**config.mk**
```make
export PLATFORM = asap7
export DESIGN_NAME = pc_sequencer_flat
export DESIGN_NICKNAME = d
export VERILOG_FILES = /design/src/rtl/pc_sequencer_if.sv /design/src/rtl/pc_sequencer.sv /design/src/flat_wrapper.sv
export SDC_FILE = /design/constraint.sdc
export NUM_CORES = 1
export LEC_CHECK = 0
export BUFFER_PORTS_ARGS = -buffer_cell BUFx2_ASAP7_75t_R
export CELL_PAD_IN_SITES_DETAIL_PLACEMENT = 0
export CELL_PAD_IN_SITES_GLOBAL_PLACEMENT = 1
export CORE_MARGIN = 1
export CORE_UTILIZATION = 44
export CORNER = BC
export DETAILED_ROUTE_END_ITERATION = 12
export HOLD_SLACK_MARGIN = 2.0
export PLACE_DENSITY = 0.93
export SLEW_MARGIN = 30
export SYNTH_ARGS = -nofsm -noshare
export SYNTH_HDL_FRONTEND = slang
export SYNTH_SLANG_ARGS = --single-unit
```
**constraint.sdc**
```tcl
# times in ps, capacitances in fF
create_clock -name clk -period 330 [get_ports clk]
set_clock_uncertainty 10 [all_clocks]
set_input_delay 33 -clock clk [delete_from_list [all_inputs] [get_ports clk]]
set_output_delay 33 -clock clk [all_outputs]
set_load 2 [all_outputs]
```
**src/rtl/pc_sequencer_if.sv**
```systemverilog
// pc_sequencer_if: instruction-memory and decode handshake bundle for pc_sequencer.
// The master modport is the sequencer. The slave modport is the surrounding
// core: instruction memory, decode/control and the redirect sources.
`timescale 1ns/1ps
interface pc_sequencer_if #(
  parameter int PC_W    = 16,
  parameter int INSTR_W = 16
);
  logic               halt;
  logic               imem_req;
  logic [PC_W-1:0]    imem_addr;
  logic               imem_ack;
  logic [INSTR_W-1:0] imem_rdata;
  logic [INSTR_W-1:0] instr;
  logic [PC_W-1:0]    instr_pc;
  logic               instr_valid;
  logic               instr_ready;
  logic               jmp;
  logic [PC_W-1:0]    jmp_target;
  logic               br_taken;
  logic [PC_W-1:0]    br_offset;
  logic               flush;
  logic [PC_W-1:0]    flush_target;
  logic [15:0]        retired_cnt;

  modport master (
    input  halt, imem_ack, imem_rdata, instr_ready, jmp, jmp_target,
           br_taken, br_offset, flush, flush_target,
    output imem_req, imem_addr, instr, instr_pc, instr_valid, retired_cnt
  );

  modport slave (
    output halt, imem_ack, imem_rdata, instr_ready, jmp, jmp_target,
           br_taken, br_offset, flush, flush_target,
    input  imem_req, imem_addr, instr, instr_pc, instr_valid, retired_cnt
  );
endinterface

```
**src/rtl/pc_sequencer.sv**
```systemverilog
// pc_sequencer: multi-cycle fetch / program-counter controller.
// Owns the PC and fetches one instruction at a time over a req/ack memory
// port. It holds each instruction for decode until it is accepted, then
// computes the next PC from the jump/branch redirect inputs.
// A FETCH cycle with imem_req low is the request set-up slot. It also serves
// as the one-cycle gap after a killed request.
// Optional feature macro: PC_ALIGN_TRAP_EN. It adds the align_trap output and
// the TRAP_VEC parameter. Odd next-PC or flush targets are then replaced by
// TRAP_VEC.
`timescale 1ns/1ps
module pc_sequencer #(
  parameter int              PC_W      = 16,
  parameter int              INSTR_W   = 16,
  parameter logic [PC_W-1:0] RESET_VEC = 16'h0000,
  parameter int              PC_STEP   = 2
`ifdef PC_ALIGN_TRAP_EN
  ,
  parameter logic [PC_W-1:0] TRAP_VEC  = 16'h0004
`endif
) (
  input  logic           clk,
  input  logic           rst,
`ifdef PC_ALIGN_TRAP_EN
  output logic           align_trap,
`endif
  pc_sequencer_if.master bus
);

  localparam logic [1:0] ST_IDLE  = 2'd0;
  localparam logic [1:0] ST_FETCH = 2'd1;
  localparam logic [1:0] ST_HOLD  = 2'd2;

  localparam logic [PC_W-1:0] STEP_C = PC_W'(PC_STEP);

  logic [1:0]         state_r, state_s;
  logic [PC_W-1:0]    pc_r, pc_s;
  logic [PC_W-1:0]    addr_r, addr_s;
  logic               req_r, req_s;
  logic               kill_r, kill_s;
  logic [INSTR_W-1:0] instr_r, instr_s;
  logic [PC_W-1:0]    instr_pc_r, instr_pc_s;
  logic               valid_r, valid_s;
  logic [15:0]        cnt_r, cnt_s;

  logic               accept_s;
  logic [PC_W-1:0]    raw_next_s;
  logic [PC_W-1:0]    accept_next_s;
  logic [PC_W-1:0]    flush_next_s;

  assign accept_s = (state_r == ST_HOLD) & valid_r & bus.instr_ready;

  // Redirect target on accept: jump beats branch, branch beats sequential.
  always_comb begin
    if (bus.jmp) begin
      raw_next_s = bus.jmp_target;
    end else if (bus.br_taken) begin
      raw_next_s = instr_pc_r + (bus.br_offset << 1);
    end else begin
      raw_next_s = instr_pc_r + STEP_C;
    end
  end

`ifdef PC_ALIGN_TRAP_EN
  logic align_trap_r;
  logic trap_s;

  function automatic logic [PC_W-1:0] align_fix(input logic [PC_W-1:0] a);
    return a[0] ? TRAP_VEC : a;
  endfunction

  assign accept_next_s = align_fix(raw_next_s);
  assign flush_next_s  = align_fix(bus.flush_target);
  assign trap_s        = bus.flush ? bus.flush_target[0] : (accept_s & raw_next_s[0]);
  assign align_trap    = align_trap_r;

  // One-cycle trap pulse whenever an odd target gets redirected.
  always_ff @(posedge clk or posedge rst) begin
    if (rst) begin
      align_trap_r <= 1'b0;
    end else begin
      align_trap_r <= trap_s;
    end
  end
`else
  assign accept_next_s = raw_next_s;
  assign flush_next_s  = bus.flush_target;
`endif

  // Next-state logic. Flush only retargets the PC and never disturbs a request
  // already on the bus. A killed request drains, then goes through the gap slot.
  always_comb begin
    state_s    = state_r;
    pc_s       = bus.flush ? flush_next_s : pc_r;
    addr_s     = addr_r;
    req_s      = req_r;
    kill_s     = kill_r;
    instr_s    = instr_r;
    instr_pc_s = instr_pc_r;
    valid_s    = valid_r;
    cnt_s      = cnt_r;
    case (state_r)
      ST_IDLE: begin
        if (bus.halt) begin
          state_s = ST_IDLE;
        end else begin
          state_s = ST_FETCH;
        end
      end
      ST_FETCH: begin
        if (!req_r) begin
          req_s  = 1'b1;
          addr_s = pc_s;
        end else if (bus.imem_ack) begin
          req_s = 1'b0;
          if (kill_r || bus.flush) begin
            kill_s = 1'b0;
          end else begin
            instr_s    = bus.imem_rdata;
            instr_pc_s = addr_r;
            valid_s    = 1'b1;
            state_s    = ST_HOLD;
          end
        end else begin
          kill_s = kill_r | bus.flush;
        end
      end
      ST_HOLD: begin
        if (bus.flush) begin
          valid_s = 1'b0;
          state_s = bus.halt ? ST_IDLE : ST_FETCH;
        end else if (accept_s) begin
          valid_s = 1'b0;
          cnt_s   = cnt_r + 16'd1;
          pc_s    = accept_next_s;
          state_s = bus.halt ? ST_IDLE : ST_FETCH;
        end else begin
          valid_s = 1'b1;
        end
      end
      default: begin
        state_s = ST_IDLE;
        req_s   = 1'b0;
        kill_s  = 1'b0;
        valid_s = 1'b0;
      end
    endcase
  end

  // State and output registers. Reset parks the block idle with an empty pipeline.
  always_ff @(posedge clk or posedge rst) begin
    if (rst) begin
      state_r    <= ST_IDLE;
      pc_r       <= RESET_VEC;
      addr_r     <= RESET_VEC;
      req_r      <= 1'b0;
      kill_r     <= 1'b0;
      instr_r    <= '0;
      instr_pc_r <= '0;
      valid_r    <= 1'b0;
      cnt_r      <= 16'd0;
    end else begin
      state_r    <= state_s;
      pc_r       <= pc_s;
      addr_r     <= addr_s;
      req_r      <= req_s;
      kill_r     <= kill_s;
      instr_r    <= instr_s;
      instr_pc_r <= instr_pc_s;
      valid_r    <= valid_s;
      cnt_r      <= cnt_s;
    end
  end

  assign bus.imem_req    = req_r;
  assign bus.imem_addr   = addr_r;
  assign bus.instr       = instr_r;
  assign bus.instr_pc    = instr_pc_r;
  assign bus.instr_valid = valid_r;
  assign bus.retired_cnt = cnt_r;

endmodule

```
**src/flat_wrapper.sv**
```systemverilog
// flat-port wrapper written by rule: the top's interface ports become plain ports
module pc_sequencer_flat 
#(
  parameter int              PC_W      = 16,
  parameter int              INSTR_W   = 16,
  parameter logic [PC_W-1:0] RESET_VEC = 16'h0000,
  parameter int              PC_STEP   = 2

)
  (clk, rst, bus_halt, bus_imem_ack, bus_imem_rdata, bus_instr_ready, bus_jmp, bus_jmp_target, bus_br_taken, bus_br_offset, bus_flush, bus_flush_target, bus_imem_req, bus_imem_addr, bus_instr, bus_instr_pc, bus_instr_valid, bus_retired_cnt);
  pc_sequencer_if #(.PC_W(PC_W), .INSTR_W(INSTR_W)) bus_i ();
  input  logic clk;
  input  logic rst;
  input wire logic [$bits(bus_i.halt)-1:0] bus_halt;
  input wire logic [$bits(bus_i.imem_ack)-1:0] bus_imem_ack;
  input wire logic [$bits(bus_i.imem_rdata)-1:0] bus_imem_rdata;
  input wire logic [$bits(bus_i.instr_ready)-1:0] bus_instr_ready;
  input wire logic [$bits(bus_i.jmp)-1:0] bus_jmp;
  input wire logic [$bits(bus_i.jmp_target)-1:0] bus_jmp_target;
  input wire logic [$bits(bus_i.br_taken)-1:0] bus_br_taken;
  input wire logic [$bits(bus_i.br_offset)-1:0] bus_br_offset;
  input wire logic [$bits(bus_i.flush)-1:0] bus_flush;
  input wire logic [$bits(bus_i.flush_target)-1:0] bus_flush_target;
  output wire logic [$bits(bus_i.imem_req)-1:0] bus_imem_req;
  output wire logic [$bits(bus_i.imem_addr)-1:0] bus_imem_addr;
  output wire logic [$bits(bus_i.instr)-1:0] bus_instr;
  output wire logic [$bits(bus_i.instr_pc)-1:0] bus_instr_pc;
  output wire logic [$bits(bus_i.instr_valid)-1:0] bus_instr_valid;
  output wire logic [$bits(bus_i.retired_cnt)-1:0] bus_retired_cnt;
  assign bus_i.halt = bus_halt;
  assign bus_i.imem_ack = bus_imem_ack;
  assign bus_i.imem_rdata = bus_imem_rdata;
  assign bus_i.instr_ready = bus_instr_ready;
  assign bus_i.jmp = bus_jmp;
  assign bus_i.jmp_target = bus_jmp_target;
  assign bus_i.br_taken = bus_br_taken;
  assign bus_i.br_offset = bus_br_offset;
  assign bus_i.flush = bus_flush;
  assign bus_i.flush_target = bus_flush_target;
  assign bus_imem_req = bus_i.imem_req;
  assign bus_imem_addr = bus_i.imem_addr;
  assign bus_instr = bus_i.instr;
  assign bus_instr_pc = bus_i.instr_pc;
  assign bus_instr_valid = bus_i.instr_valid;
  assign bus_retired_cnt = bus_i.retired_cnt;
  pc_sequencer #(.PC_W(PC_W), .INSTR_W(INSTR_W), .RESET_VEC(RESET_VEC), .PC_STEP(PC_STEP)) u_core (.clk(clk), .rst(rst), .bus(bus_i));
endmodule
```
**asap7_excerpts/config.mk**
```make
# Some lines of asap7/config.mk
# A value set with ?= is a default, which the design's own settings replace.
export DONT_USE_CELLS          = *x1p*_ASAP7* *xp*_ASAP7*
export DONT_USE_CELLS          += SDF* ICG*
export PLACE_DENSITY ?= 0.60
export MIN_ROUTING_LAYER       ?= M2
export MIN_CLK_ROUTING_LAYER   ?= M4
export MAX_ROUTING_LAYER       ?= M7
```
**asap7_excerpts/tech.lef**
```lef
# Some lines of asap7/lef/asap7_tech_1x_201209.lef
LAYER M2
  TYPE ROUTING ;
  DIRECTION HORIZONTAL ;
  WIDTH 0.018 ;
  PITCH 0.045 0.036 ;
END M2
LAYER M3
  TYPE ROUTING ;
  DIRECTION VERTICAL ;
  PITCH 0.036 ;
  WIDTH 0.018 ;
END M3
LAYER M4
  TYPE ROUTING ;
  DIRECTION HORIZONTAL ;
  PITCH 0.048 ;
  WIDTH 0.024 ;
END M4
LAYER M5
  TYPE ROUTING ;
  DIRECTION VERTICAL ;
  PITCH 0.048 ;
  WIDTH 0.024 ;
END M5
LAYER M6
  TYPE ROUTING ;
  DIRECTION HORIZONTAL ;
  PITCH 0.064 ;
  WIDTH 0.032 ;
END M6
LAYER M7
  TYPE ROUTING ;
  DIRECTION VERTICAL ;
  PITCH 0.064 ;
  WIDTH 0.032 ;
  TYPE ROUTING ;
  DIRECTION VERTICAL ;
END M7
# Some lines of asap7/lef/asap7sc7p5t_28_R_1x_220121a.lef
SITE asap7sc7p5t
  CLASS CORE ;
  SIZE 0.054 BY 0.270 ;
END asap7sc7p5t
```
**asap7_excerpts/setRC.tcl**
```tcl
# Some lines of asap7/setRC.tcl
# Resistance in kohm and capacitance in fF, per um of wire. Final timing uses extracted values instead.
set_layer_rc -layer M2 -resistance 4.62311E-02 -capacitance 1.84542E-01
set_layer_rc -layer M3 -resistance 3.63251E-02 -capacitance 1.53955E-01
set_layer_rc -layer M4 -resistance 2.03083E-02 -capacitance 1.89434E-01
set_layer_rc -layer M5 -resistance 1.93005E-02 -capacitance 1.71593E-01
set_layer_rc -layer M6 -resistance 1.18619E-02 -capacitance 1.76146E-01
set_layer_rc -layer M7 -resistance 1.25311E-02 -capacitance 1.47030E-01
set_wire_rc -signal -resistance 3.23151E-02 -capacitance 1.73323E-01
set_wire_rc -clock -resistance 5.13971E-02 -capacitance 1.44549E-01
```
**asap7_excerpts/cells.lib**
```liberty
/* An excerpt, not the whole library; the values are those that the flow read. It holds, for a
   selection of cell families, the type with the most instances after synthesis (run 1). It also
   covers part of the worst setup path after synthesis (run 1). Some of that path's arcs have their
   delay table, with only the index points near the path's slews and loads. The other tables are
   samples, cut to their first index points. Units and nominal conditions, the same in each file,
   are given once. Everything else is left out. */
/* asap7/lib/NLDM/asap7sc7p5t_AO_RVT_FF_nldm_211120.lib.gz */
library (asap7sc7p5t_AO_RVT_FF_nldm_211120) {
  delay_model : table_lookup;
  capacitive_load_unit (1,ff);
  leakage_power_unit : "1pW";
  time_unit : "1ps";
  voltage_unit : "1V";
  nom_temperature : 0;
  nom_voltage : 0.77;
  operating_conditions (PVT_0P77V_0C) {
    process : 1;
    temperature : 0;
    voltage : 0.77;
  }
  power_lut_template (power_template_7x7_x1) {
    variable_1 : input_transition_time;
    variable_2 : total_output_net_capacitance;
  }
  cell (AO21x1_ASAP7_75t_R) {
    area : 0.08748;
    leakage_power () {
      value : 82.0151;
    }
    pin (Y) {
      direction : output;
      function : "(A1 * A2) + (B)";
      internal_power () {
        related_pin : "B";
        when : "(!A1 * !A2)";
        rise_power (power_template_7x7_x1) {
          index_1 ("5, 10");
          index_2 ("0.72, 1.44");
          values ( \
            "0.124563, 0.130423", \
            "0.118582, 0.123404" \
          );
        }
      }
    }
    pin (A1) {
      direction : input;
      capacitance : 0.620008;
    }
    pin (A2) {
      direction : input;
      capacitance : 0.634173;
    }
    pin (B) {
      direction : input;
      capacitance : 0.634463;
    }
  }
}
/* asap7/lib/NLDM/asap7sc7p5t_INVBUF_RVT_FF_nldm_220122.lib.gz */
library (asap7sc7p5t_INVBUF_RVT_FF_nldm_211120) {
  lu_table_template (delay_template_7x7_x1) {
    variable_1 : input_net_transition;
    variable_2 : total_output_net_capacitance;
  }
  cell (INVx1_ASAP7_75t_R) {
    area : 0.04374;
    leakage_power () {
      value : 32.6162;
    }
    pin (Y) {
      direction : output;
      function : "!A";
    }
    pin (A) {
      direction : input;
      capacitance : 0.683716;
    }
  }
  cell (INVx2_ASAP7_75t_R) {
    area : 0.05832;
    pin (Y) {
      direction : output;
      function : "!A";
      timing () {
        related_pin : "A";
        timing_sense : negative_unate;
        timing_type : combinational;
        cell_fall (delay_template_7x7_x1) {
          index_1 ("20, 40");
          index_2 ("2.88, 5.76");
          values ( \
            "9.84565, 14.151", \
            "12.6278, 18.3764" \
          );
        }
      }
    }
    pin (A) {
      direction : input;
      capacitance : 1.32045;
    }
  }
}
/* asap7/lib/NLDM/asap7sc7p5t_OA_RVT_FF_nldm_211120.lib.gz */
library (asap7sc7p5t_OA_RVT_FF_nldm_211120) {
  cell (OA21x2_ASAP7_75t_R) {
    area : 0.10206;
    leakage_power () {
      value : 118.393;
    }
    pin (Y) {
      direction : output;
      function : "(A1 * B) + (A2 * B)";
    }
    pin (A1) {
      direction : input;
      capacitance : 0.618357;
    }
    pin (A2) {
      direction : input;
      capacitance : 0.64849;
    }
    pin (B) {
      direction : input;
      capacitance : 0.636321;
    }
  }
}
/* asap7/lib/NLDM/asap7sc7p5t_SIMPLE_RVT_FF_nldm_211120.lib.gz */
library (asap7sc7p5t_SIMPLE_RVT_FF_nldm_250407) {
  lu_table_template (delay_template_7x7) {
    variable_1 : input_net_transition;
    variable_2 : total_output_net_capacitance;
  }
  cell (OR2x2_ASAP7_75t_R) {
    area : 0.08748;
    pin (Y) {
      direction : output;
      function : "(A) + (B)";
      timing () {
        related_pin : "B";
        timing_sense : positive_unate;
        timing_type : combinational;
        cell_fall (delay_template_7x7) {
          index_1 ("10, 20");
          index_2 ("2.88, 5.76, 11.52");
          values ( \
            "20.1673, 24.2669, 31.485", \
            "23.1828, 27.2918, 34.5244" \
          );
        }
      }
    }
    pin (A) {
      direction : input;
      capacitance : 0.574119;
    }
    pin (B) {
      direction : input;
      capacitance : 0.572042;
    }
  }
  cell (OR5x1_ASAP7_75t_R) {
    area : 0.11664;
    pin (Y) {
      direction : output;
      function : "(A) + (B) + (C) + (D) + (E)";
      timing () {
        related_pin : "E";
        timing_sense : positive_unate;
        timing_type : combinational;
        cell_fall (delay_template_7x7) {
          index_1 ("5, 10, 20, 40");
          index_2 ("0.72, 1.44, 2.88, 5.76");
          values ( \
            "31.5083, 34.6834, 39.835, 48.3359", \
            "32.3439, 35.5111, 40.6736, 49.1681", \
            "33.7983, 36.968, 42.1233, 50.6051", \
            "36.176, 39.3605, 44.5211, 53.0345" \
          );
        }
      }
    }
    pin (A) {
      direction : input;
      capacitance : 0.56734;
    }
    pin (B) {
      direction : input;
      capacitance : 0.522478;
    }
    pin (C) {
      direction : input;
      capacitance : 0.520474;
    }
    pin (D) {
      direction : input;
      capacitance : 0.52088;
    }
    pin (E) {
      direction : input;
      capacitance : 0.561649;
    }
  }
  cell (XNOR2x1_ASAP7_75t_R) {
    area : 0.17496;
    pin (Y) {
      direction : output;
      function : "(A * B) + (!A * !B)";
      timing () {
        related_pin : "B";
        timing_sense : non_unate;
        timing_type : combinational;
        cell_rise (delay_template_7x7) {
          index_1 ("5, 10, 20");
          index_2 ("0.72, 1.44");
          values ( \
            "7.48955, 9.42992", \
            "8.69749, 10.626", \
            "10.4827, 12.7339" \
          );
        }
      }
    }
    pin (A) {
      direction : input;
      capacitance : 1.68122;
    }
    pin (B) {
      direction : input;
      capacitance : 1.69924;
    }
  }
}
/* asap7/lib/NLDM/asap7sc7p5t_SEQ_RVT_FF_nldm_220123.lib */
library (asap7sc7p5t_SEQ_RVT_FF_nldm_220123) {
  lu_table_template (delay_template_7x7) {
    variable_1 : input_net_transition;
    variable_2 : total_output_net_capacitance;
  }
  power_lut_template (passive_power_template_7x1) {
    variable_1 : input_transition_time;
  }
  cell (DFFASRHQNx1_ASAP7_75t_R) {
    area : 0.37908;
    leakage_power () {
      value : 190.671;
    }
    pin (QN) {
      direction : output;
      function : "IQN";
      timing () {
        related_pin : "CLK";
        timing_sense : non_unate;
        timing_type : rising_edge;
        cell_rise (delay_template_7x7) {
          index_1 ("5, 10");
          index_2 ("2.88, 5.76");
          values ( \
            "46.3054, 55.9834", \
            "47.8334, 57.5094" \
          );
        }
      }
    }
    pin (CLK) {
      direction : input;
      capacitance : 0.503152;
      internal_power () {
        when : "(!D * !RESETN * !SETN * !QN)";
        rise_power (passive_power_template_7x1) {
          index_1 ("5, 10, 20");
          values ( \
            "0.3345, 0.32966, 0.324972" \
          );
        }
      }
    }
    pin (D) {
      direction : input;
      capacitance : 0.623429;
    }
    pin (RESETN) {
      direction : input;
      capacitance : 0.802909;
    }
    pin (SETN) {
      direction : input;
      capacitance : 1.16446;
    }
    ff (IQN,IQNN) {
      clear : "!SETN";
      clocked_on : "CLK";
      next_state : "!D";
      preset : "!RESETN";
    }
  }
}
```
### Word-level counts from Yosys, hierarchy flattened

Cells that the tools add are included.

| word-level totals | value |
|---|---|
| output and inout port bits | 66 |
| register bits | 85 |
| bits of input ports | 72 |
| logic and storage cells | 62 |

| operators by class | value |
|---|---|
| multiplexer cells | 26 |
| bitwise operators | 8 |
| reductions and logical operators | 9 |
| add/subtract/negate cells | 3 |
| equality and inequality tests | 7 |

Operator list:

| kind | count |
|---|---|
| 16-bit 2-to-1 mux | 6 |
| 16-bit by 1-bit adder with 16-bit output (second input constant) | 1 |
| 16-bit adder | 1 |
| 16-bit by 2-bit adder with 16-bit output (second input constant) | 1 |
| 4-bit AND reduction | 3 |
| 1-bit 2-to-1 mux | 11 |
| 2-bit 2-to-1 mux | 5 |
| 3-bit by 2-bit != test with 1-bit output (second input constant) | 2 |
| 2-bit one-hot mux with 3 select lines | 1 |
| 3-bit AND reduction | 2 |
| 1-bit NOT | 5 |
| 2-bit != test (second input constant) | 2 |
| 1-bit one-hot mux with 2 select lines | 2 |
| 1-bit one-hot mux with 3 select lines | 1 |
| 1-bit AND | 2 |
| 2-bit by 1-bit equality test with 1-bit output (second input constant) | 1 |
| 2-bit equality test (second input constant) | 1 |
| 2-bit zero test | 1 |
| 2-bit by 1-bit != test with 1-bit output (second input constant) | 1 |
| 2-bit AND reduction | 1 |
| 2-bit OR reduction | 1 |
| 1-bit logical OR | 1 |
| 1-bit bitwise OR | 1 |

### Longest topological paths before layout

Gate-level depths: netlist (run 1).

| logic depth | value |
|---|---|
| depth in word-level cells | 6 |
| mapped depth | 11 |
| depth with buffers taken out | 11 |

### Worst setup path before layout (run 1)

No wires, ideal clock.

| path | value |
|---|---|
| path type | register -> register |
| from | register u_core.state_r[0] |
| to | register u_core.cnt_r[15] (netlist: u_core.bus.retired_cnt[15]) |
| setup time | 15.3 ps |
| buffers on the path | 0 |
| data arrival time | 285.2 ps |
| path slack | 19.5 ps |
| stages on the path, launching flop included | 9 |
| required time | 304.7 ps |
| cell sequence | DFFASRHQNx1 -> INVx2 -> OR5x1 -> OR5x1 -> OR2x2 -> OR5x1 -> OR3x2 -> OR5x1 -> XNOR2x1 |

| between the ends | value |
|---|---|
| cells in the longest elaborated chain, start to end | 4 |

RTL lines:

| what | RTL line | RTL |
|---|---|---|
| start: declaration | pc_sequencer.sv:35 | `logic [1:0] state_r, state_s;` |
| start signal: assignment | pc_sequencer.sv:162 | `state_r <= state_s;` |
| 2-bit equality test (*) | pc_sequencer.sv:50, pc_sequencer.sv:101 |  |
| 1-bit AND (2 in series) | pc_sequencer.sv:50 | `assign accept_s = (state_r == ST_HOLD) & valid_r & bus.instr_ready;` |
| 3-bit AND reduction (no line) (*) | n/a |  |
| end signal: assignment | pc_sequencer.sv:170 | `cnt_r <= cnt_s;` |
| end: declaration | pc_sequencer.sv:43 | `logic [15:0] cnt_r, cnt_s;` |

Every way passes the cells marked *; elsewhere a longest branch is shown, timed or not.
A chain may end at the register's enable or synchronous reset.

### Final worst setup path (run 1)

| path | value |
|---|---|
| from | register u_core.instr_pc_r[1] (netlist: u_core.bus.instr_pc[1]) |
| to | register u_core.pc_r[15] |

| between the ends | value |
|---|---|
| cells in the longest elaborated chain, start to end | 6 |
| elaborated cells on any way between the ends | 7 |

RTL lines:

| what | RTL line | RTL |
|---|---|---|
| start: declaration | pc_sequencer.sv:41 | `logic [PC_W-1:0] instr_pc_r, instr_pc_s;` |
| start signal: assignment | pc_sequencer.sv:168 | `instr_pc_r <= instr_pc_s;` |
| 16-bit by 2-bit adder with 16-bit output or 16-bit adder (tied branches) | pc_sequencer.sv:59, pc_sequencer.sv:57 |  |
| 16-bit 2-to-1 mux (*) | pc_sequencer.sv:56 | `end else if (bus.br_taken) begin` |
| 16-bit 2-to-1 mux (*) | pc_sequencer.sv:54 | `if (bus.jmp) begin` |
| 16-bit 2-to-1 mux (*) | pc_sequencer.sv:131 | `end else if (accept_s) begin` |
| 16-bit 2-to-1 mux (*) | pc_sequencer.sv:128 | `if (bus.flush) begin` |
| 16-bit 2-to-1 mux (*) | pc_sequencer.sv:101 | `case (state_r)` |
| named net u_core.pc_s[15] | pc_sequencer.sv:36 | `logic [PC_W-1:0] pc_r, pc_s;` |
| end signal: assignment | pc_sequencer.sv:163 | `pc_r <= pc_s;` |
| end: declaration | pc_sequencer.sv:36 |  |

Mark *: on every way through the listed nets, which the timed path passes. The rest lies on a longest branch.

### The excerpt's cells in the synthesized netlist (run 1)

Instances and area:

| cell | count | total area (µm²) |
|---|---|---|
| DFFASRHQNx1 | 85 | 32.222 |
| INVx1 | 83 | 3.630 |
| AO21x1 | 62 | 5.424 |
| OA21x2 | 47 | 4.797 |
| OR2x2 | 13 | 1.137 |
| OR5x1 | 4 | 0.467 |
| XNOR2x1 | 2 | 0.350 |
| INVx2 | 1 | 0.058 |
| other types (27) | 261 | 28.475 |
| total | 558 | 76.560 |

### Cell delays on the worst setup path before layout (run 1)

No wires, ideal clock.

| launch | value |
|---|---|
| path type | register -> register |
| clock arrival at the launching flip-flop | 0.0 ps |

Arc by arc:

| cell | arc | edge in and out | input slew (ps) | load capacitance (fF) | cell delay (ps) |
|---|---|---|---|---|---|
| DFFASRHQNx1 | CLK to QN | rise to rise | 0.0 | 3.60 | 47.2 |
| INVx2 | A to Y | rise to fall | 31.5 | 4.22 | 13.8 |
| OR5x1 | B to Y | fall to fall | 17.2 | 4.41 | 42.9 |
| OR5x1 | E to Y | fall to fall | 30.0 | 1.49 | 38.3 |
| OR2x2 | B to Y | fall to fall | 15.7 | 3.21 | 22.3 |
| OR5x1 | E to Y | fall to fall | 12.4 | 2.64 | 40.2 |
| OR3x2 | C to Y | fall to fall | 21.6 | 4.67 | 33.1 |
| OR5x1 | E to Y | fall to fall | 18.5 | 1.70 | 37.7 |
| XNOR2x1 | B to Y | fall to rise | 16.9 | 0.62 | 9.6 |

| at the end point | value |
|---|---|
| data arrival time | 285.2 ps |
| required time | 304.7 ps |
| path slack | 19.5 ps |

==> results of run 1 <==
## worst max-delay path, stage by stage, from the launching register on
cell and delay, ps:
DFFASRHQNx1 52, AOI21x1 17, FAx1 34, INVx1 14, AO21x1 19, AO221x1 27
AO221x1 27, AOI22x1 27, AO21x1 23, AND4x1 25, OA31x2 19, BUFx2 13
## timing repair
item                      in CTS  in global routing
hold buffers                  67                  0
hold endpoints to repair      45                  0
setup buffers                  0                  0
## how the worst max path moves through the flow
stage                                  to  slack, ps  cells past startpoint
3_5_place_dp   u_core.bus.retired_cnt[15]         20                      8
6_report                  u_core.pc_r[15]          8                     11
2_1_floorplan  u_core.bus.retired_cnt[15]         19                      8
4_1_cts                   u_core.pc_r[15]         11                     11
5_1_grt                   u_core.pc_r[15]        0.6                     11
3_3_place_gp   u_core.bus.retired_cnt[15]         22                      8
## state kept, by name, summed over array words and instances, names as in the netlist
signal                  count
u_core.bus.instr           16
u_core.bus.imem_req         1
u_core.bus.imem_addr       16
u_core.kill_r               1
u_core.pc_r                16
u_core.bus.retired_cnt     16
u_core.bus.instr_pc        16
u_core.state_r              2
u_core.bus.instr_valid      1
## cells in the final DEF, fill, tap and decap left out, types with 7 or more instances in the layout
| cell | Yosys | final |
|---|---|---|
| AO21x1 | 62 | 62 |
| AOI21x1 | 25 | 25 |
| BUFx3 | 0 | 7 |
| OA21x2 | 47 | 47 |
| XNOR2x2 | 28 | 28 |
| AND3x1 | 9 | 9 |
| BUFx2 | 27 | 205 |
| AO32x1 | 7 | 7 |
| INVx1 | 83 | 82 |
| DFFASRHQNx1 | 85 | 85 |
| BUFx4 | 0 | 9 |
| OR2x2 | 13 | 13 |
| AND2x2 | 32 | 32 |
| NOR2x1 | 16 | 16 |
| NAND2x1 | 34 | 34 |
| TIEHIx1 | 1 | 85 |
| OA211x2 | 39 | 39 |
## layout make-up
type / count / area (sq um)
clock buffer: 12 / 1.30
clock inverter: 4 / 0.379
fill: 914 / 71.9
inverter: 84 / 3.70
multi-input combinational: 360 / 38.5
sequential: 85 / 32.2
tap: 96 / 2.80
tie: 85 / 3.72
timing repair buffer: 211 / 15.6
## stage by stage
| stage | utilization | instance area (sq um) | hold slack [ps] | std cells |
|---|---|---|---|---|
| 6_report | 0.577 | 98.2 | 4.06 | 937 |
| 5_1_grt | 0.577 | 98.2 | 2.33 | 937 |
| 4_1_cts | 0.577 | 98.2 | 2.46 | 937 |
| 3_5_place_dp | 0.539 | 91.6 | 29.3 | 854 |
| 3_3_place_gp | 0.539 | 91.6 | 29.0 | 854 |
| 2_1_floorplan | - | 80.2 | 26.4 | 642 |
## metal layers
layer / vias to the layer above / track usage / wire (microns)
M7: - / 0 / 0
M6: 0 / 0 / 0
M5: 0 / 0.0266 / 55
M4: 60 / 0.0423 / 260
M3: 464 / 0.196 / 897
M2: 3453 / 0.225 / 681
M1: 2351 / - / -
## power breakdown
group | internal (mW) | leakage [nW] | switching (mW)
logic | 0.599 | 38.4 | 0.585
registers | 0.565 | 10.1 | 0.0947
clock network | 0.102 | 1.29 | 0.141
## cell families after synthesis
group,Yosys count
adder cells (fa/ha/maj),4
AND/OR/NAND/NOR,125
buffers and inverters,112
AO/OA/AOI/OAI,201
flip-flops,85
other,1
XOR/XNOR,30
==> results by group, run 1 <==
Floorplanning
  • Die area: 231 sq um
  • Die Ht: 15.2 microns
  • Core Region: 170 sq um
  • Die width: 15.2 microns
  • Cell Rows: 48
  • # IOs: 138
  • Initial Utilization: 0.450

Timing
  • # setup viols final: 0
  • Worst slew pin tran: 172 ps
  • Final Hold Fails: 0
  • Setup ws final: 8.25 ps
  • RSZ-0062 raised after global routing: no
  • Fmax: 3.11 GHz
  • Max_slew headroom: 0.461
  • Final Critical Period: 322 ps
  • Max Slew Vio Count: 0
  • Final critical-path share of the clock period: 0.975
  • Setup TNS: 0 ps

Layout
  • Share of cells above drive strength 1: 0.470
  • Fin nets: 909
  • Antenna Cells: 0
  • Area delta synth->final: 28.2%

Drt
  • Final WL: 1890 microns
  • Via-per-instance ratio: 6.75
  • Post-DR wirelength/cell: 2.02 microns
  • Via total after detailed routing: 6328
  • DRT Pass-1 Iters: 4
  • First DRT Iteration DRCs: 208
  • Post-route ant nets: 0
  • Drt drc: 0

Job
  • Max-cap violations: 0

Clock tree
  • Num CTS Buffers: 9
  • CTS tree: built
  • Post-cts repair resize count: 0
  • Worst-path clk slew: 19 ps
  • CTS root buf: BUFx4
  • Clk sinks: 85
  • Clock tree buffer depth: 2
  • Clock Latency Late Sink: 49 ps
  • H-tree levels: 3

GRT
  • Largest net degree at the start of global routing: 52
  • First-pass GRT wire length: 2960 microns
  • Vias in the first global route: 5980
  • Gr usage total: 0.100
  • Congestion Overflow GR: 0

Synthesis
  • Ys async rst share: 1.00
  • Dominant cell type by area after synthesis: DFFASRHQNx1
  • Compound-cell area share of the yosys netlist: 0.284
  • Seq/Total Area, Yosys: 0.421
  • Synthesized-area fraction occupied by adder cells: 0.00781
  • Synth warnings: 1
  • Top-area cell type share of the netlist area: 0.421
  • Area contributors post-synth: DFFASRHQNx1 (42%), AO21x1 (7.1%), OA21x2 (6.3%)
  • XOR/XNOR Fraction of Synth Area: 0.0632
  • Synth Flop Type: DFFASRHQNx1
  • Gate Count Post-Synth: 558
  • Post-Syn Area: 76.6 sq um
  • Simple-Gate Fraction of Synth Area: 0.148
  • Mapped Avg Cell Area: 0.137 sq um
  • Count leader, synth: DFFASRHQNx1
  • Main combinational cell family by area after synthesis: compound AO/OA/AOI/OAI gates
  • Synthesis-stage register bit count: 85
  • Netlist cell types: 35
  • Post-synth top cells: DFFASRHQNx1 (85), INVx1 (83), AO21x1 (62)

Run status
  • Status: completed

Hold path
  • Path type of the worst min-delay path: input port to register
  • WHS Endpoint: u_core.state_r[0]
  • Hold path depth: 4
  • Hold path start: bus_halt

Place
  • DP HPWL: 1370 microns
  • GP Congestion: 0.597
  • Place WS: 19.6 ps
  • I/O Buffers: 136

Critical path
  • Critical Path RT: 357 ps
  • CP Launch Type: register
  • Worst reg2reg path depth: 11
  • R2r endpoint: u_core.pc_r[15]
  • Worst reg2reg startpoint: u_core.bus.instr_pc[1]
  • Crit path capture type: register
  • CP max FO: 7
  • R2R setup slack: 8 ps
  • Crit path DAT: 348 ps
  • Critical path type: register to register
  • CP startpoint: u_core.bus.instr_pc[1]

Power and ir drop
  • Power, Total: 2.09 mW
  • Power density cells: 21300 nW/um^2
  • Maximum VDD drop: 4890 uV
  • Lkg Pwr: 49.8 nW
No activity file was read; power rests on OpenSTA's default activity.
==> inputs of run 2 (changes only) <==
ABC_AREA = 1   (was default)
==> results by group, run 2 <==
Run status
  • Status: completed

Drt
  • WL M2: 637 microns
  • Final WL: 1790 microns
  • Post-DR wirelength/cell: 1.78 microns
  • Drt drc: 0
  • Via-per-instance ratio: 6.21
  • M3 wire length: 843 microns
  • DRT Pass-1 Iters: 4
  • Via total after detailed routing: 6238
  • Post-route ant nets: 0
  • M4 wire length: 223 microns
  • First DRT Iteration DRCs: 138

Synthesis
  • Gate Count Post-Synth: 628
  • Area contributors post-synth: DFFASRHQNx1 (39%), NOR2x1 (9.5%), AO21x1 (8.1%)
  • Dominant cell type by area after synthesis: DFFASRHQNx1
  • Synth Flop Type: DFFASRHQNx1
  • Ys async rst share: 1.00
  • Count leader, synth: INVx1
  • Top-area cell type share of the netlist area: 0.392
  • Netlist cell types: 33
  • Post-Syn Area: 82.2 sq um
  • Mapped Avg Cell Area: 0.131 sq um
  • Post-synth top cells: INVx1 (108), NOR2x1 (89), DFFASRHQNx1 (85)
  • Seq/Total Area, Yosys: 0.392
  • Synthesis-stage register bit count: 85
  • Synth warnings: 1

Hold path
  • Hold path depth: 5
  • Hold path start: bus_jmp_target[10]
  • Path type of the worst min-delay path: input port to register
  • WHS Endpoint: u_core.pc_r[10]

Place
  • DP HPWL: 1380 microns
  • I/O Buffers: 136
  • GP Congestion: 0.569
  • Placed Cells: 936

GRT
  • GRT busiest layer: M2
  • M4 usage: 0.0401
  • Congestion Overflow GR: 0
  • Vias in the first global route: 5975
  • Largest net degree at the start of global routing: 48
  • First-pass GRT wire length: 2840 microns
  • Gr usage total: 0.0909
  • M2 Track Usage GR: 0.198
  • GRT M3 Usage: 0.175

Critical path
  • CP max FO: 3
  • CP max stage delay: 51 ps
  • CP Launch Type: register
  • R2r endpoint: u_core.pc_r[13]
  • Critical Path RT: 356 ps
  • Slowest cell on crit path: DFFASRHQNx1
  • Crit path top cell by count: AOI21x1
  • Crit path capture type: register
  • Critical path type: register to register
  • Worst reg2reg startpoint: u_core.bus.instr_pc[1]
  • Critical-path cell list: AOI21x1 -> FAx1 -> INVx1 -> NAND3x1 -> AOI21x1 -> NAND2x1 -> NOR2x1 -> INVx1 -> AOI21x1 -> OAI21x1 -> AOI21x1 -> OAI21x1 -> BUFx2
  • R2R setup slack: 53 ps
  • Worst reg2reg path depth: 13
  • Crit path DAT: 303 ps

Floorplanning
  • Die width: 15.7 microns
  • # IOs: 138
  • Core Region: 184 sq um
  • Die area: 245 sq um
  • Cell Rows: 50
  • Die Ht: 15.7 microns
  • Initial Utilization: 0.447

Layout
  • Most common cell after layout, fill and taps aside: BUFx2
  • Fin nets: 973
  • Most frequent cells in the layout: BUFx2 (189), INVx1 (107), NOR2x1 (89)
  • Share of cells above drive strength 1: 0.331
  • Antenna Cells: 0
  • Fill count: 1030
  • Finished Layout Cells: 1005
  • Area delta synth->final: 25.6%

Power and ir drop
  • Power, Total: 1.87 mW
  • Power density cells: 18100 nW/um^2
  • Maximum VDD drop: 4100 uV
  • Lkg Pwr: 52.5 nW

Timing
  • Max_slew headroom: 0.490
  • # setup viols final: 0
  • Final Critical Period: 277 ps
  • RSZ-0062 raised after global routing: no
  • Max Slew Vio Count: 0
  • Setup TNS: 0 ps
  • Final Hold Fails: 0
  • Worst slew pin tran: 163 ps
  • Final critical-path share of the clock period: 0.838
  • Fmax: 3.61 GHz

Clock tree
  • CTS tree: built
  • H-tree levels: 3
  • CTS root buf: BUFx4
  • Clk sinks: 85
  • Post-CTS Repair Setup Buffers: 0
  • Clock Latency Late Sink: 49 ps
  • Post-cts repair resize count: 0
  • Worst-path clk slew: 21 ps
  • Num CTS Buffers: 9
  • Clock tree buffer depth: 2

Job
  • Max-cap violations: 0
-- run 2: cell count changes after synthesis, moves of 10 or more --
cell     change
AND3x1      +14
AO21x1      +14
NAND2x1     +15
INVx1       +25
OAI21x1     +26
XNOR2x2     -28
XOR2x2      +34
OA21x2      -21
OR2x2       -11
AND2x2      -24
BUFx2       -10
NOR2x1      +73
OA211x2     -39
-- run 2: cells by family (layout without fill, tap and decap cells) --
group                    after synthesis  count (layout)  synth area share
AND/OR/NAND/NOR                      202             202             0.238
adder cells (fa/ha/maj)                1               1           0.00248
AO/OA/AOI/OAI                        172             172             0.215
buffers and inverters                132             325            0.0837
flip-flops                            85              85             0.392
other                                  1              85          0.000532
XOR/XNOR                              35              35            0.0685
-- run 2: power breakdown --
part	internal [mW]	switching [mW]	total, mW
logic	0.445	0.558	1.00
clock network	0.0980	0.148	0.246
registers	0.519	0.100	0.619
total	1.06	0.806	1.87
-- run 2: repair_timing --
action | in CTS | in global routing
setup endpoints to repair | 0 | 0
hold buffers | 52 | 1
hold endpoints to repair | 43 | 1
-- run 2: area by class of cell --
| class | instances | area, sq um | share of cell area |
|---|---|---|---|
| Multi-Input combinational cell | 410 | 43.0 | 0.417 |
| Sequential cell | 85 | 32.2 | 0.312 |
| Timing Repair Buffer | 198 | 14.7 | 0.143 |
| Inverter | 111 | 4.93 | 0.0477 |
| Tie cell | 85 | 3.72 | 0.0360 |
| Tap cell | 100 | 2.92 | 0.0282 |
| Clock buffer | 10 | 1.15 | 0.0112 |
| Clock inverter | 6 | 0.525 | 0.00508 |
-- run 2: worst max-delay path, delay by kind of cell (launching register included) --
kind	cells	cell delay (ps)
buffers and inverters	3	39
adder cells (fa/ha/maj)	1	36
AO/OA/AOI/OAI	6	76
flip-flops	1	51
AND/OR/NAND/NOR	3	49
-- run 2: how the worst max path moves through the flow --
stage / depth (start not counted) / startpoint / slack (ps) / end
finish: 13 / u_core.bus.instr_pc[1] / 53 / u_core.pc_r[13]
global route: 13 / u_core.bus.instr_pc[1] / 41 / u_core.pc_r[13]
CTS: 13 / u_core.bus.instr_pc[1] / 52 / u_core.pc_r[13]
detailed placement: 14 / bus_br_taken / 54 / u_core.pc_r[13]
global placement: 14 / bus_br_taken / 57 / u_core.pc_r[13]
floorplan: 13 / bus_br_taken / 72 / u_core.pc_r[9]
-- run 2: through the flow --
stage	util	hold slack, ps	area (sq um)	worst slack [ps]
final	0.562	3.68	103	53.3
after global routing	0.562	2.00	103	41.3
after CTS	0.562	2.13	103	51.8
after detailed placement	0.532	37.6	97.7	54.2
after global placement	0.532	37.7	97.7	57.4
after floorplan	-	25.6	85.9	72.0
-- run 2: metal layers --
metal,part of all wire,vias to the layer above
M1,-,2438
M2,0.36,3335
M3,0.47,383
M4,0.12,82
M5,0.045,0
M6,0,0
M7,0,-
